This design was run with a modified .lib file in place of the original IHP SG13G2 PDK's. Gate delays, capacitances and power were changed (see the excerpt below), so these are not the results of the original IHP SG13G2. The PDK's .lef, .gds and wire RC files are unchanged.

[config.mk]
export PLATFORM = ihp-sg13g2
export DESIGN_NAME = shift_receiver_flat
export DESIGN_NICKNAME = d
export VERILOG_FILES = /design/src/rtl/shift_rx_pkg.sv /design/src/rtl/shift_rx_if.sv /design/src/rtl/rx_bit_counter.sv /design/src/rtl/shift_receiver.sv /design/src/flat_wrapper.sv
export SDC_FILE = /design/constraint.sdc
export NUM_CORES = 1
export LEC_CHECK = 0
export BUFFER_PORTS_ARGS = -buffer_cell sg13g2_buf_2
export CAP_MARGIN = 0
export CORE_UTILIZATION = 40
export DETAILED_ROUTE_END_ITERATION = 8
export LIB_FILES = /design/modified/sg13g2_stdcell_typ_1p20V_25C.lib
export MAX_ROUTING_LAYER = Metal4
export PLACE_DENSITY_LB_ADDON = 0.15
export RECOVER_POWER = 100
export SETUP_SLACK_MARGIN = 0.2
export SYNTH_ARGS = -nofsm -noshare
export SYNTH_HDL_FRONTEND = slang
export SYNTH_SLANG_ARGS = --single-unit
[constraint.sdc]
create_clock -name clk -period 1.95 [get_ports clk]
set_input_delay 0.39 -clock clk [delete_from_list [all_inputs] [get_ports clk]]
set_output_delay 0.39 -clock clk [all_outputs]
set_load 0.03 [all_outputs]
[src/rtl/shift_rx_pkg.sv]
// Shared types and constants for the serial-to-parallel shift receiver.
// SHIFT_RX_PARITY_EN adds one trailing even-parity bit to every frame.
package shift_rx_pkg;

    localparam int WIDTH_DEFAULT = 8;

    typedef enum logic [1:0] {
        IDLE  = 2'd0,
        SHIFT = 2'd1,
        HOLD  = 2'd2
    } state_e;

    // Serial bits per frame, including the parity bit when it is enabled.
    function automatic int frame_len(input int width);
`ifdef SHIFT_RX_PARITY_EN
        return width + 1;
`else
        return width;
`endif
    endfunction

endpackage

[src/rtl/shift_rx_if.sv]
// Serial-in / word-out bundle of the shift receiver.
// The master drives bits and out_ready; the slave is the receiver.
interface shift_rx_if
    import shift_rx_pkg::*;
#(
    parameter int WIDTH = WIDTH_DEFAULT
);
    logic             in_valid;
    logic             in_bit;
    logic             out_ready;
    logic [WIDTH-1:0] out_data;
    logic             out_valid;
    logic             overrun;
    logic             parity_err;

    modport master (
        output in_valid, in_bit, out_ready,
        input  out_data, out_valid, overrun, parity_err
    );

    modport slave (
        input  in_valid, in_bit, out_ready,
        output out_data, out_valid, overrun, parity_err
    );
endinterface

[src/rtl/rx_bit_counter.sv]
// Bit-position counter for one frame. Clear and increment together
// restart the count at 1, so it never runs past the frame length.
module rx_bit_counter #(
    parameter int              CNT_W = 4,
    parameter logic [CNT_W-1:0] LAST = '1
) (
    input  logic             clk,
    input  logic             reset,
    input  logic             i_clr,
    input  logic             i_inc,
    output logic [CNT_W-1:0] o_count,
    output logic             o_last
);
    logic [CNT_W-1:0] r_count;

    always_ff @(posedge clk) begin
        if (reset)
            r_count <= '0;
        else if (i_clr)
            r_count <= i_inc ? CNT_W'(1) : '0;
        else if (i_inc)
            r_count <= r_count + CNT_W'(1);
    end

    assign o_count = r_count;
    assign o_last  = (r_count == LAST);
endmodule

[src/rtl/shift_receiver.sv]
// MSB-first serial receiver with a one-word output holding register.
// Define SHIFT_RX_PARITY_EN to expect a trailing even-parity bit per frame.
module shift_receiver
    import shift_rx_pkg::*;
#(
    parameter int WIDTH = WIDTH_DEFAULT
) (
    input  logic       clk,
    input  logic       reset,
    shift_rx_if.slave  bus
);
    localparam int               FRAME = frame_len(WIDTH);
    localparam int               CNT_W = $clog2(WIDTH + 2);
    localparam logic [CNT_W-1:0] LAST  = CNT_W'(FRAME - 1);

    state_e           r_state, w_state_nxt;
    logic [WIDTH-1:0] r_shift;
    logic [WIDTH-1:0] r_data;
    logic             r_valid;
    logic             r_overrun;
    logic [CNT_W-1:0] w_count;
    logic             w_last;
    logic             w_cnt_clr, w_cnt_inc;
    logic             w_first, w_shift, w_load, w_take, w_drop;

    rx_bit_counter #(.CNT_W(CNT_W), .LAST(LAST)) u_cnt (
        .clk     (clk),
        .reset   (reset),
        .i_clr   (w_cnt_clr),
        .i_inc   (w_cnt_inc),
        .o_count (w_count),
        .o_last  (w_last)
    );

    always_ff @(posedge clk) begin
        if (reset) r_state <= IDLE;
        else       r_state <= w_state_nxt;
    end

    always_comb begin
        w_state_nxt = r_state;
        w_cnt_clr   = 1'b0;
        w_cnt_inc   = 1'b0;
        w_first     = 1'b0;
        w_shift     = 1'b0;
        w_load      = 1'b0;
        w_take      = 1'b0;
        w_drop      = 1'b0;
        case (r_state)
            IDLE: begin
                if (bus.in_valid) begin
                    w_first     = 1'b1;
                    w_cnt_clr   = 1'b1;
                    w_cnt_inc   = 1'b1;
                    w_state_nxt = SHIFT;
                end
            end
            SHIFT: begin
                if (bus.in_valid) begin
                    if (w_last) begin
                        w_load      = 1'b1;
                        w_cnt_clr   = 1'b1;
                        w_state_nxt = HOLD;
                    end else begin
                        w_shift   = 1'b1;
                        w_cnt_inc = 1'b1;
                    end
                end
            end
            HOLD: begin
                if (bus.out_ready) begin
                    w_take = 1'b1;
                    // A bit arriving in the handshake cycle opens the next frame.
                    if (bus.in_valid) begin
                        w_first     = 1'b1;
                        w_cnt_clr   = 1'b1;
                        w_cnt_inc   = 1'b1;
                        w_state_nxt = SHIFT;
                    end else begin
                        w_state_nxt = IDLE;
                    end
                end else begin
                    w_drop = bus.in_valid;
                end
            end
            default: w_state_nxt = IDLE;
        endcase
    end

    always_ff @(posedge clk) begin
        if (reset) begin
            r_shift   <= '0;
            r_data    <= '0;
            r_valid   <= 1'b0;
            r_overrun <= 1'b0;
        end else begin
            r_overrun <= w_drop;
            if (w_take)
                r_valid <= 1'b0;
            if (w_first)
                r_shift <= {{(WIDTH-1){1'b0}}, bus.in_bit};
            else if (w_shift)
                r_shift <= {r_shift[WIDTH-2:0], bus.in_bit};
            if (w_load) begin
                r_valid <= 1'b1;
`ifdef SHIFT_RX_PARITY_EN
                r_data  <= r_shift;
`else
                r_data  <= {r_shift[WIDTH-2:0], bus.in_bit};
`endif
            end
        end
    end

`ifdef SHIFT_RX_PARITY_EN
    logic r_perr;

    // The completing bit is the parity bit; it never enters the data word.
    always_ff @(posedge clk) begin
        if (reset)       r_perr <= 1'b0;
        else if (w_load) r_perr <= ^{r_shift, bus.in_bit};
    end

    assign bus.parity_err = r_perr;
`else
    assign bus.parity_err = 1'b0;
`endif

    assign bus.out_data  = r_data;
    assign bus.out_valid = r_valid;
    assign bus.overrun   = r_overrun;
endmodule

[src/flat_wrapper.sv]
// flat-port wrapper written by rule: the top's interface ports become plain ports
module shift_receiver_flat import shift_rx_pkg::*;
#(
    parameter int WIDTH = WIDTH_DEFAULT
)
  (clk, reset, bus_in_valid, bus_in_bit, bus_out_ready, bus_out_data, bus_out_valid, bus_overrun, bus_parity_err);
  shift_rx_if #(.WIDTH(WIDTH)) bus_i ();
  input  logic clk;
  input  logic reset;
  input wire logic [$bits(bus_i.in_valid)-1:0] bus_in_valid;
  input wire logic [$bits(bus_i.in_bit)-1:0] bus_in_bit;
  input wire logic [$bits(bus_i.out_ready)-1:0] bus_out_ready;
  output wire logic [$bits(bus_i.out_data)-1:0] bus_out_data;
  output wire logic [$bits(bus_i.out_valid)-1:0] bus_out_valid;
  output wire logic [$bits(bus_i.overrun)-1:0] bus_overrun;
  output wire logic [$bits(bus_i.parity_err)-1:0] bus_parity_err;
  assign bus_i.in_valid = bus_in_valid;
  assign bus_i.in_bit = bus_in_bit;
  assign bus_i.out_ready = bus_out_ready;
  assign bus_out_data = bus_i.out_data;
  assign bus_out_valid = bus_i.out_valid;
  assign bus_overrun = bus_i.overrun;
  assign bus_parity_err = bus_i.parity_err;
  shift_receiver #(.WIDTH(WIDTH)) u_core (.clk(clk), .reset(reset), .bus(bus_i));
endmodule
[ihp-sg13g2_excerpts/config.mk]
# From ihp-sg13g2/config.mk (excerpt)
# The design's config.mk overrides what is set with ?=.
export DONT_USE_CELLS += \
sg13g2_lgcp_1 \
sg13g2_sighold \
sg13g2_slgcp_1 \
sg13g2_dfrbp_2
export IO_PLACER_V ?= Metal2
export IO_PLACER_H ?= Metal3
export MIN_ROUTING_LAYER    ?= Metal2
export MAX_ROUTING_LAYER    ?= Metal5
[ihp-sg13g2_excerpts/tech.lef]
# From ihp-sg13g2/lef/sg13g2_tech.lef (excerpt)
LAYER Metal1
  TYPE ROUTING ;
  DIRECTION HORIZONTAL ;
  PITCH 0.42 ;
  WIDTH 0.16 ;
END Metal1
LAYER Metal2
  TYPE ROUTING ;
  DIRECTION VERTICAL ;
  PITCH 0.48 ;
  WIDTH 0.20 ;
END Metal2
LAYER Metal3
  TYPE ROUTING ;
  DIRECTION HORIZONTAL ;
  PITCH 0.42 ;
  WIDTH 0.20 ;
END Metal3
LAYER Metal4
  TYPE ROUTING ;
  DIRECTION VERTICAL ;
  PITCH 0.48 ;
  WIDTH 0.20 ;
END Metal4
LAYER Metal5
  TYPE ROUTING ;
  DIRECTION HORIZONTAL ;
  PITCH 0.42 ;
  WIDTH 0.20 ;
END Metal5
# From ihp-sg13g2/lef/sg13g2_stdcell.lef (excerpt)
SITE CoreSite
  CLASS CORE ;
  SIZE 0.48 BY 3.78 ;
END CoreSite
[ihp-sg13g2_excerpts/setRC.tcl]
# From ihp-sg13g2/setRC.tcl (excerpt)
# Resistance in kohm and capacitance in pF, per um of wire. Final timing uses extracted values instead.
set_layer_rc -layer Metal2 -resistance 2.53519E-03 -capacitance 1.69121E-04
set_layer_rc -layer Metal3 -resistance 1.54329E-03 -capacitance 1.82832E-04
set_layer_rc -layer Metal4 -resistance 6.31424E-04 -capacitance 1.66454E-04
set_layer_rc -layer Metal5 -resistance 6.84051E-04 -capacitance 8.57431E-05
set_wire_rc -signal -resistance 2.07259E-03 -capacitance 1.73072E-04
set_wire_rc -clock -resistance 2.48603E-03 -capacitance 1.44812E-04
[ihp-sg13g2_excerpts/modified/cells.lib]
/* modified .lib (not the original values) */
/* An excerpt, not the whole library; the values are the modified ones that the flow read. It holds,
   for a selection of cell families, the type with the most total area after synthesis. It also
   covers part of the worst setup path after layout. Some of that path's arcs have their delay
   table, with only the index points near the path's slews and loads. The other tables are samples,
   cut to their first index points. Everything else is left out. */
/* /design/modified/sg13g2_stdcell_typ_1p20V_25C.lib (modified) */
library (sg13g2_stdcell_typ_1p20V_25C) {
  delay_model : table_lookup;
  capacitive_load_unit (1,pf);
  leakage_power_unit : "1pW";
  time_unit : "1ns";
  voltage_unit : "1V";
  nom_voltage : 1.2;
  power_lut_template (POWER_7x7ds1) {
    variable_1 : input_transition_time;
    variable_2 : total_output_net_capacitance;
  }
  lu_table_template (TIMING_DELAY_7x7ds1) {
    variable_1 : input_net_transition;
    variable_2 : total_output_net_capacitance;
  }
  power_lut_template (passive_POWER_7x1ds1) {
    variable_1 : input_transition_time;
  }
  cell (sg13g2_a21oi_1) {
    area : 9.072;
    cell_leakage_power : 67.5414;
    pin (Y) {
      direction : "output";
      function : "!((A1*A2)+B1)";
      max_capacitance : 0.3;
      timing () {
        related_pin : "A2";
        timing_sense : negative_unate;
        timing_type : combinational;
        cell_fall (TIMING_DELAY_7x7ds1) {
          index_1 ("0.0186, 0.0966, 0.174");
          index_2 ("0.001, 0.0234, 0.039");
          values ( \
            "0.0450382, 0.14239, 0.208321", \
            "0.074701, 0.18085, 0.247328", \
            "0.0941996, 0.214161, 0.283314" \
          );
        }
      }
    }
    pin (A1) {
      direction : "input";
      capacitance : 0.00295364;
    }
    pin (A2) {
      direction : "input";
      capacitance : 0.0029885;
    }
    pin (B1) {
      direction : "input";
      capacitance : 0.00282072;
    }
  }
  cell (sg13g2_and2_1) {
    area : 9.072;
    cell_leakage_power : 152.747;
    pin (X) {
      direction : "output";
      function : "(A*B)";
      max_capacitance : 0.3;
      timing () {
        related_pin : "A";
        timing_sense : positive_unate;
        timing_type : combinational;
        cell_rise (TIMING_DELAY_7x7ds1) {
          index_1 ("0.0186, 0.0966, 0.174");
          index_2 ("0.001, 0.0234, 0.039");
          values ( \
            "0.078894, 0.160748, 0.212754", \
            "0.1172, 0.200212, 0.252128", \
            "0.142337, 0.226332, 0.278517" \
          );
        }
      }
    }
    pin (A) {
      direction : "input";
      capacitance : 0.00183064;
    }
    pin (B) {
      direction : "input";
      capacitance : 0.00182601;
    }
  }
  cell (sg13g2_buf_1) {
    area : 7.2576;
    pin (X) {
      direction : "output";
      function : "A";
      max_capacitance : 0.3;
      timing () {
        related_pin : "A";
        timing_sense : positive_unate;
        timing_type : combinational;
        cell_fall (TIMING_DELAY_7x7ds1) {
          index_1 ("0.174, 0.3294");
          index_2 ("0.0234, 0.039");
          values ( \
            "0.245196, 0.297783", \
            "0.291884, 0.344328" \
          );
        }
      }
    }
    pin (A) {
      direction : "input";
      capacitance : 0.00172018;
    }
  }
  cell (sg13g2_buf_8) {
    area : 23.5872;
    cell_leakage_power : 464.102;
    pin (X) {
      direction : "output";
      function : "A";
      max_capacitance : 2.4;
    }
    pin (A) {
      direction : "input";
      capacitance : 0.00650999;
    }
  }
  cell (sg13g2_dfrbpq_1) {
    area : 48.9888;
    cell_leakage_power : 382.887;
    pin (Q) {
      direction : "output";
      function : "IQ";
      max_capacitance : 0.3;
      timing () {
        related_pin : "CLK";
        timing_sense : non_unate;
        timing_type : rising_edge;
        cell_rise (TIMING_DELAY_7x7ds1) {
          index_1 ("0.0186, 0.0966, 0.174");
          index_2 ("0.001, 0.0234, 0.039");
          values ( \
            "0.237594, 0.336765, 0.402605", \
            "0.294702, 0.394747, 0.460764", \
            "0.333719, 0.43358, 0.49958" \
          );
        }
      }
    }
    pin (CLK) {
      direction : "input";
      capacitance : 0.00254811;
      internal_power () {
        rise_power (passive_POWER_7x1ds1) {
          index_1 ("0.0186, 0.0966");
          values ( \
            "0.00894791, 0.00863501" \
          );
        }
      }
    }
    pin (D) {
      direction : "input";
      capacitance : 0.00130605;
    }
    pin (RESET_B) {
      direction : "input";
      capacitance : 0.00467973;
    }
    ff (IQ,IQN) {
      clear : "RESET_B'";
      clocked_on : "CLK";
      next_state : "D";
    }
  }
  cell (sg13g2_inv_1) {
    area : 5.4432;
    cell_leakage_power : 54.1828;
    pin (Y) {
      direction : "output";
      function : "!(A)";
      max_capacitance : 0.3;
      timing () {
        related_pin : "A";
        timing_sense : negative_unate;
        timing_type : combinational;
        cell_rise (TIMING_DELAY_7x7ds1) {
          index_1 ("0.0186, 0.0966");
          index_2 ("0.001, 0.0234, 0.039");
          values ( \
            "0.0318753, 0.13159, 0.198612", \
            "0.0617418, 0.197437, 0.26713" \
          );
        }
      }
    }
    pin (A) {
      direction : "input";
      capacitance : 0.00266673;
    }
  }
  cell (sg13g2_mux2_1) {
    area : 18.144;
    cell_leakage_power : 204.461;
    pin (X) {
      direction : "output";
      function : "(!S*A0)+(S*A1)";
      max_capacitance : 0.3;
      timing () {
        related_pin : "A0";
        timing_sense : positive_unate;
        timing_type : combinational;
        cell_rise (TIMING_DELAY_7x7ds1) {
          index_1 ("0.0186, 0.0966, 0.174");
          index_2 ("0.001, 0.0234");
          values ( \
            "0.0715415, 0.135491", \
            "0.103701, 0.167952", \
            "0.125585, 0.190644" \
          );
        }
      }
      internal_power () {
        related_pin : "S";
        rise_power (POWER_7x7ds1) {
          index_1 ("0.0186, 0.0966, 0.174");
          index_2 ("0.001, 0.0234");
          values ( \
            "0.00735218, 0.00766047", \
            "0.0072782, 0.00757085", \
            "0.00725293, 0.00748823" \
          );
        }
      }
    }
    pin (A0) {
      direction : "input";
      capacitance : 0.00258591;
    }
    pin (A1) {
      direction : "input";
      capacitance : 0.00268269;
    }
    pin (S) {
      direction : "input";
      capacitance : 0.00469679;
    }
  }
  cell (sg13g2_nand2_1) {
    area : 7.2576;
    cell_leakage_power : 90.9951;
    pin (Y) {
      direction : "output";
      function : "!(A*B)";
      max_capacitance : 0.3;
      timing () {
        related_pin : "B";
        timing_sense : negative_unate;
        timing_type : combinational;
        cell_rise (TIMING_DELAY_7x7ds1) {
          index_1 ("0.0966, 0.174");
          index_2 ("0.001, 0.0234, 0.039");
          values ( \
            "0.079922, 0.204214, 0.27236", \
            "0.100885, 0.257193, 0.332703" \
          );
        }
      }
      internal_power () {
        related_pin : "B";
        rise_power (POWER_7x7ds1) {
          index_1 ("0.0186, 0.0966");
          index_2 ("0.001, 0.0234");
          values ( \
            "0.0022826, 0.00245524", \
            "0.00210409, 0.00229595" \
          );
        }
      }
    }
    pin (A) {
      direction : "input";
      capacitance : 0.00225103;
    }
    pin (B) {
      direction : "input";
      capacitance : 0.00232293;
    }
  }
  cell (sg13g2_nand4_1) {
    area : 10.8864;
    pin (Y) {
      direction : "output";
      function : "!(A*B*C*D)";
      max_capacitance : 0.3;
      timing () {
        related_pin : "B";
        timing_sense : negative_unate;
        timing_type : combinational;
        cell_fall (TIMING_DELAY_7x7ds1) {
          index_1 ("0.0966, 0.174, 0.3294");
          index_2 ("0.001, 0.0234, 0.039");
          values ( \
            "0.14857, 0.430274, 0.618363", \
            "0.17677, 0.47674, 0.666212", \
            "0.217517, 0.561247, 0.758628" \
          );
        }
      }
    }
    pin (A) {
      direction : "input";
      capacitance : 0.0022394;
    }
    pin (B) {
      direction : "input";
      capacitance : 0.00234807;
    }
    pin (C) {
      direction : "input";
      capacitance : 0.00236267;
    }
    pin (D) {
      direction : "input";
      capacitance : 0.00233949;
    }
  }
  cell (sg13g2_nor2b_1) {
    area : 9.072;
    cell_leakage_power : 114.627;
    pin (Y) {
      direction : "output";
      function : "!(A+!B_N)";
      max_capacitance : 0.3;
      timing () {
        related_pin : "B_N";
        timing_sense : positive_unate;
        timing_type : combinational;
        cell_rise (TIMING_DELAY_7x7ds1) {
          index_1 ("0.0186, 0.0966, 0.174, 0.3294");
          index_2 ("0.001, 0.0234");
          values ( \
            "0.0833931, 0.235711", \
            "0.122298, 0.274903", \
            "0.147307, 0.300122", \
            "0.182886, 0.336624" \
          );
        }
      }
    }
    pin (A) {
      direction : "input";
      capacitance : 0.00228031;
    }
    pin (B_N) {
      direction : "input";
      capacitance : 0.00176743;
    }
  }
  cell (sg13g2_o21ai_1) {
    area : 9.072;
    cell_leakage_power : 150.702;
    pin (Y) {
      direction : "output";
      function : "!((A1+A2)*B1)";
      max_capacitance : 0.3;
      timing () {
        related_pin : "A1";
        timing_sense : negative_unate;
        timing_type : combinational;
        cell_rise (TIMING_DELAY_7x7ds1) {
          index_1 ("0.0186, 0.0966, 0.174");
          index_2 ("0.001, 0.0234, 0.039");
          values ( \
            "0.0915729, 0.306369, 0.453448", \
            "0.130627, 0.350764, 0.498231", \
            "0.156021, 0.388758, 0.536765" \
          );
        }
      }
    }
    pin (A1) {
      direction : "input";
      capacitance : 0.00300068;
    }
    pin (A2) {
      direction : "input";
      capacitance : 0.00297313;
    }
    pin (B1) {
      direction : "input";
      capacitance : 0.00285657;
    }
  }
  cell (sg13g2_tiehi) {
    area : 7.2576;
    cell_leakage_power : 38.9043;
    pin (L_HI) {
      direction : "output";
      function : "1";
    }
  }
  cell (sg13g2_xnor2_1) {
    area : 14.5152;
    cell_leakage_power : 120.756;
    pin (Y) {
      direction : "output";
      function : "!(A^B)";
      max_capacitance : 0.3;
      timing () {
        related_pin : "A";
        timing_sense : non_unate;
        timing_type : combinational;
        cell_rise (TIMING_DELAY_7x7ds1) {
          index_1 ("0.0186, 0.0966, 0.174");
          index_2 ("0.001, 0.0234, 0.039");
          values ( \
            "0.069083, 0.236747, 0.350961", \
            "0.104061, 0.2776, 0.392276", \
            "0.12579, 0.312886, 0.428553" \
          );
        }
      }
    }
    pin (A) {
      direction : "input";
      capacitance : 0.00511583;
    }
    pin (B) {
      direction : "input";
      capacitance : 0.00463036;
    }
  }
}
The following results are with the modified .lib, not the original.
# Word-level counts from Yosys, hierarchy flattened
# Cells that the tools add are included.
# Widths: inputs -> output; s select.
# classes
bitwise	1
n_reduce_logical	7
n_addsub	1
n_eq_ne	7
mux	26
# op_table
op	n
$mux 1	16
$mux 2	4
$mux 4	2
$ne 2x2->1 const B	4
$pmux 1 s3	2
$pmux 2 s3	1
$reduce_bool 2->1	3
$add 4x1->4 const B	1
$eq 4x3->1 const B	1
$reduce_and 4->1	1
$reduce_or 3->1	1
$eq 2x1->1 const B	1
$eq 2x2->1 const B	1
$logic_not 2->1	1
$pmux 1 s2	1
$reduce_or 2->1	1
$not 1->1	1
# word_totals
register_bits	23
in_bits	5
out_inout_bits	11
wordCells	49

# Longest topological paths before layout
# depth
word_depth	6
ltp_mapped	6
ltp_nobuf	4

# Modules after synthesis
# A second synthesis with hierarchy kept.
# unflattened
hier_cells	117
area_unflattened_um2	2077.5
# modules_own_cells
mod	seq_area_each_um2	area_each_um2	n_inst	cells_per_inst
shift_receiver	930.8	1721.9	1	98
rx_bit_counter	196.0	355.6	1	19

# Worst setup path before layout
# Ideal clock, no wire load.
# synth_path
path_type	input-to-reg
startpoint	input port bus_in_valid
endpoint	register u_core.r_data[0], in the netlist u_core.bus.out_data[0]
setup_slack_ps	677
stages	6
arrival_time_ps	1074
setup_ps	199
t_required_ps	1751
cell_sequence	and2_1 > buf_8 > nand4_1 > buf_4 > nand2_1 > a21oi_1
# synth_between
elab_chain_len	2
# synth_rtl
element	line	rtl
start, declared	flat_wrapper.sv:10	input wire logic [$bits(bus_i.in_valid)-1:0] bus_in_valid;
$mux 1	shift_receiver.sv:59	if (bus.in_valid) begin
$mux 1	shift_receiver.sv:49	case (r_state)
end signal, assigned	shift_receiver.sv:109	r_data <= {r_shift[WIDTH-2:0], bus.in_bit};
end, declared	shift_receiver.sv:18	logic [WIDTH-1:0] r_data;
# No other way between the ends.
# A chain may end at the register's enable or synchronous reset.

# Worst setup path after layout
# layout_path
startpoint	register u_core.r_state[0]
endpoint	register u_core.r_data[4], in the netlist u_core.bus.out_data[4]
# layout_between
elab_chain_len	2
# layout_rtl
element	line	rtl
start, declared	shift_receiver.sv:16	state_e r_state, w_state_nxt;
start signal, assigned	shift_receiver.sv:37	else r_state <= w_state_nxt;
$eq 2x1->1	shift_receiver.sv:49	
$mux 1	shift_receiver.sv:49	
# No other way between the ends.

# Cells and area after synthesis, for the excerpt's cell types
# synth_cells_by_type
cell_type	n	total_area_um2
dfrbpq_1	23	1126.7
mux2_1	7	127.0
nand2_1	15	108.9
a21oi_1	11	99.8
and2_1	10	90.7
buf_8	2	47.2
xnor2_1	2	29.0
nor2b_1	3	27.2
buf_1	3	21.8
inv_1	4	21.8
nand4_1	2	21.8
o21ai_1	2	18.1
tiehi	1	7.3
other types (14)	21	234.1
total	106	1981.3

# Worst setup path after layout, arc by arc
# Extracted parasitics: loads include the wires, and delays are computed at the effective capacitance, not at the whole load.
# layout_path_start
path_type	reg-to-reg
launch_clk_at_ns	0.2992
# layout_path_arcs
cell_type	arc	edge_in_out	input_wire_delay_ns	input_slew_ns	load_cap_pF	arc_delay_ns
dfrbpq_1	CLK->Q	rise->rise	0.0000	0.0702	0.0182	0.3519
nor2b_1	B_N->Y	rise->rise	0.0003	0.1242	0.0200	0.2608
nand4_1	B->Y	rise->fall	0.0001	0.2158	0.0110	0.3274
buf_1	A->X	fall->fall	0.0001	0.2587	0.0297	0.2913
nand2_1	B->Y	fall->rise	0.0009	0.1499	0.0055	0.1240
a21oi_1	A2->Y	rise->fall	0.0000	0.0899	0.0024	0.0786
# layout_capture
arrival_time_ns	1.7348
t_required_ns	2.0608
setup_slack_ns	0.3260

The following results are with the modified .lib, not the original.
==> results.toml <==
[cts]
clk_pin_slew_ns = 0.07
numCtsBuffers = 5
cts_resized = 0
cts.sinks = 23
ctsHoldBuffers = 0
cts_tree = "built"
cts_root_buffer = "buf_4"
cts_max_level = 2
clk_latency_ns = 0.30
clk_path_buf_depth = 2
post-cts-setup-buffer-count = 0

[pwr]
finalPower_w = 0.000740
p_sw_frac = 0.157
ir_drop_mv = 1.87
leakage_nw = 111
power_frac_clock = 0.256
p_switching_w = 0.000116
comb_power_share = 0.042
cellPowerDensity_mw_per_mm2 = 327
pwr-share-seq = 0.703
p_int_w = 0.000624

[critical_path]
crit_slowest_cell = "dfrbpq_1"
r2r_slack_ns = 0.33
r2r_end = "u_core.bus.out_data[4]$_SDFFE_PP0P_"
critical_path.endpoint_type = "flop"
crit_fanout = 8
max_stage_delay_ns = 0.35
cp-startpoint = "u_core.r_state[0]$_SDFFE_PP0P_"
worstReg2RegStart = "u_core.r_state[0]$_SDFFE_PP0P_"
required_ns = 2.06
critical_path_class = "reg -> reg"
r2r_cells = 5
critical-path-top-delay-family = "simple AND/OR/NAND/NOR gates"
cp.arrival_ns = 1.73
worst-path-buf-inv = 1
path_cells = "nor2b_1 -> nand4_1 -> buf_1 -> nand2_1 -> a21oi_1"
worstSetupStartpointType = "flop"

[sta]
rsz0062_at_grt = "no"
setup_ws_ns = 0.326
skew_ns = 0.0102
fin_tns_setup_ns = 0
drv_fanout = 0
max_clock_freq_mhz = 616
hold_viol = 0
setup_violations = 0
max_slew_margin = 0.862
tightest_slew_ns = 0.347
finalMaxSlewViolations = 0
post-route-period-util = 0.833
layout_min_cycle_time_ns = 1.62

[floorplan]
core_mm2 = 0.00477
fp.dieH_um = 105
placementRows = 18
die_w_um = 105
start_util = 0.416
nWellTaps = 0
io_pins = 16
dieArea_mm2 = 0.0111

[worst_hold_path]
whs_path_depth = 3
min-delay-start = "bus_in_bit"
holdPathEnd = "u_core.bus.out_data[0]$_SDFFE_PP0P_"
hold_path.class = "in -> reg"

[placed_design]
gp_congestion = 0.554
dpl_cell_area_mm2 = 0.00221
post-dp-hpwl_um = 2100
portBuffers = 14
place_ws_ns = 0.271

[layout]
seq_area_mm2 = 0.00113
final_cell_mix = "23 x dfrbpq_1, 23 x tiehi, 15 x nand2_1"
drive_gt1_frac = 0.0890
multi_input_area_um2 = 726
layout.nets = 152
fill_cells = 293
num_antenna_cells = 0
finalInstanceArea_mm2 = 0.00226
syn2layout_area_growth_pct = 14.3

[global_route]
grtUsageTotal = 0.0563
grt-ovfl-total = 0
grt_max_degree = 9
grt_pass1_wl_um = 4800
first_global_vias = 857
antenna_found_initial = 0

[yosys]
postSynthCellCount = 106
syn_area_mm2 = 0.00198
yosys_warnings = 1
syn_avg_cell_area_um2 = 18.7
ys_types = 27
seq_area_frac_synth = 0.569
ys_ff_latch = 23

[run]
maxCapViolCount = 0

[route]
vias = 745
wl_um = 2710
dr.pass1.iters = 4
ant_nets = 0
viasPerCell = 5.10
drc_errors = 0
drt_first_iter_violations = 32
wl_per_cell_um = 18.5

[status]
status = "complete, no violations"
==> Yosys cell counts <==
master    number  share of area
nand3b_1       1         0.0064
nand2b_1       2         0.0092
nor2b_1        3          0.014
mux2_1         7          0.064
mux2_2         1          0.010
buf_1          3          0.011
o21ai_1        2         0.0092
and4_1         1         0.0073
nor3_1         2         0.0092
and3_1         1         0.0064
tiehi          1         0.0037
buf_4          1         0.0073
tielo          1         0.0037
a21oi_2        1         0.0073
and2_1        10          0.046
a21oi_1       11          0.050
dfrbpq_1      23           0.57
nand2_1       15          0.055
nor2_1         3          0.011
a221oi_1       1         0.0073
buf_8          2          0.024
inv_1          4          0.011
nand3_1        2         0.0092
nand4_1        2          0.011
nor2b_2        2          0.013
xnor2_1        2          0.015
nand2_2        2          0.011
==> registers in the layout, indices dropped and copies added (netlist names) <==
name                  cells
u_core.bus.out_data       8
u_core.r_state            2
u_core.bus.overrun        1
u_core.bus.out_valid      1
u_core.u_cnt.o_count      4
u_core.r_shift            7
==> layer usage <==
metal	global-route usage	part of all wire	wire, um
Metal4	0	0.0033	9
Metal3	0.0632	0.45	1220
Metal5	-	0	0
Metal2	0.104	0.55	1480
==> power groups by stage <==
stage | Clock, W | Sequential [W] | Combinational [W]
after floorplan | 0 | 0.000529 | 0.0000250
after global placement | 0 | 0.000529 | 0.0000300
after detailed placement | 0 | 0.000530 | 0.0000305
after CTS | 0.000195 | 0.000520 | 0.0000305
after global routing | 0.000214 | 0.000519 | 0.0000362
final | 0.000189 | 0.000520 | 0.0000308
==> kinds of logic (layout without fill, tap and decap cells) <==
logic type	Yosys count	count (layout)	synth area share
flops	23	23	0.569
compound gates	15	15	0.0742
other cells	2	24	0.00733
buf+inv	10	28	0.0531
mux	8	8	0.0742
simple gates	46	46	0.208
xor+xnor	2	2	0.0147
==> cell type report <==
| class | instances | share of cell area |
|---|---|---|
| Timing Repair Buffer | 18 | 0.0609 |
| Inverter | 4 | 0.00962 |
| Multi-Input combinational cell | 71 | 0.321 |
| Clock inverter | 1 | 0.00240 |
| Sequential cell | 23 | 0.498 |
| Tie cell | 24 | 0.0769 |
| Clock buffer | 5 | 0.0321 |
==> worst reg2reg max path, stage by stage (launching register included) <==
cell      delay [ns]
dfrbpq_1        0.35
nor2b_1         0.26
nand4_1         0.33
buf_1           0.29
nand2_1         0.12
a21oi_1         0.08
==> how the worst max path moves through the flow <==
stage | end | cells after the start | slack (ns)
final | u_core.bus.out_data[4]$_SDFFE_PP0P_ | 5 | 0.33
after global routing | u_core.bus.out_data[4]$_SDFFE_PP0P_ | 5 | 0.16
after CTS | u_core.bus.out_data[4]$_SDFFE_PP0P_ | 5 | 0.40
after detailed placement | u_core.bus.out_data[4]$_SDFFE_PP0P_ | 6 | 0.27
after global placement | u_core.bus.out_data[5]$_SDFFE_PP0P_ | 6 | 0.32
after floorplan | u_core.bus.out_data[0]$_SDFFE_PP0P_ | 6 | 0.68
==> metrics by stage <==
stage	std cells	hold slack [ns]	utilization
final	146	0.350	0.475
after global routing	146	0.329	0.475
after global placement	140	0.401	0.464
after detailed placement	140	0.402	0.464
after CTS	146	0.341	0.481
after floorplan	128	0.385	-
No activity file was read; power rests on OpenSTA's default activity.
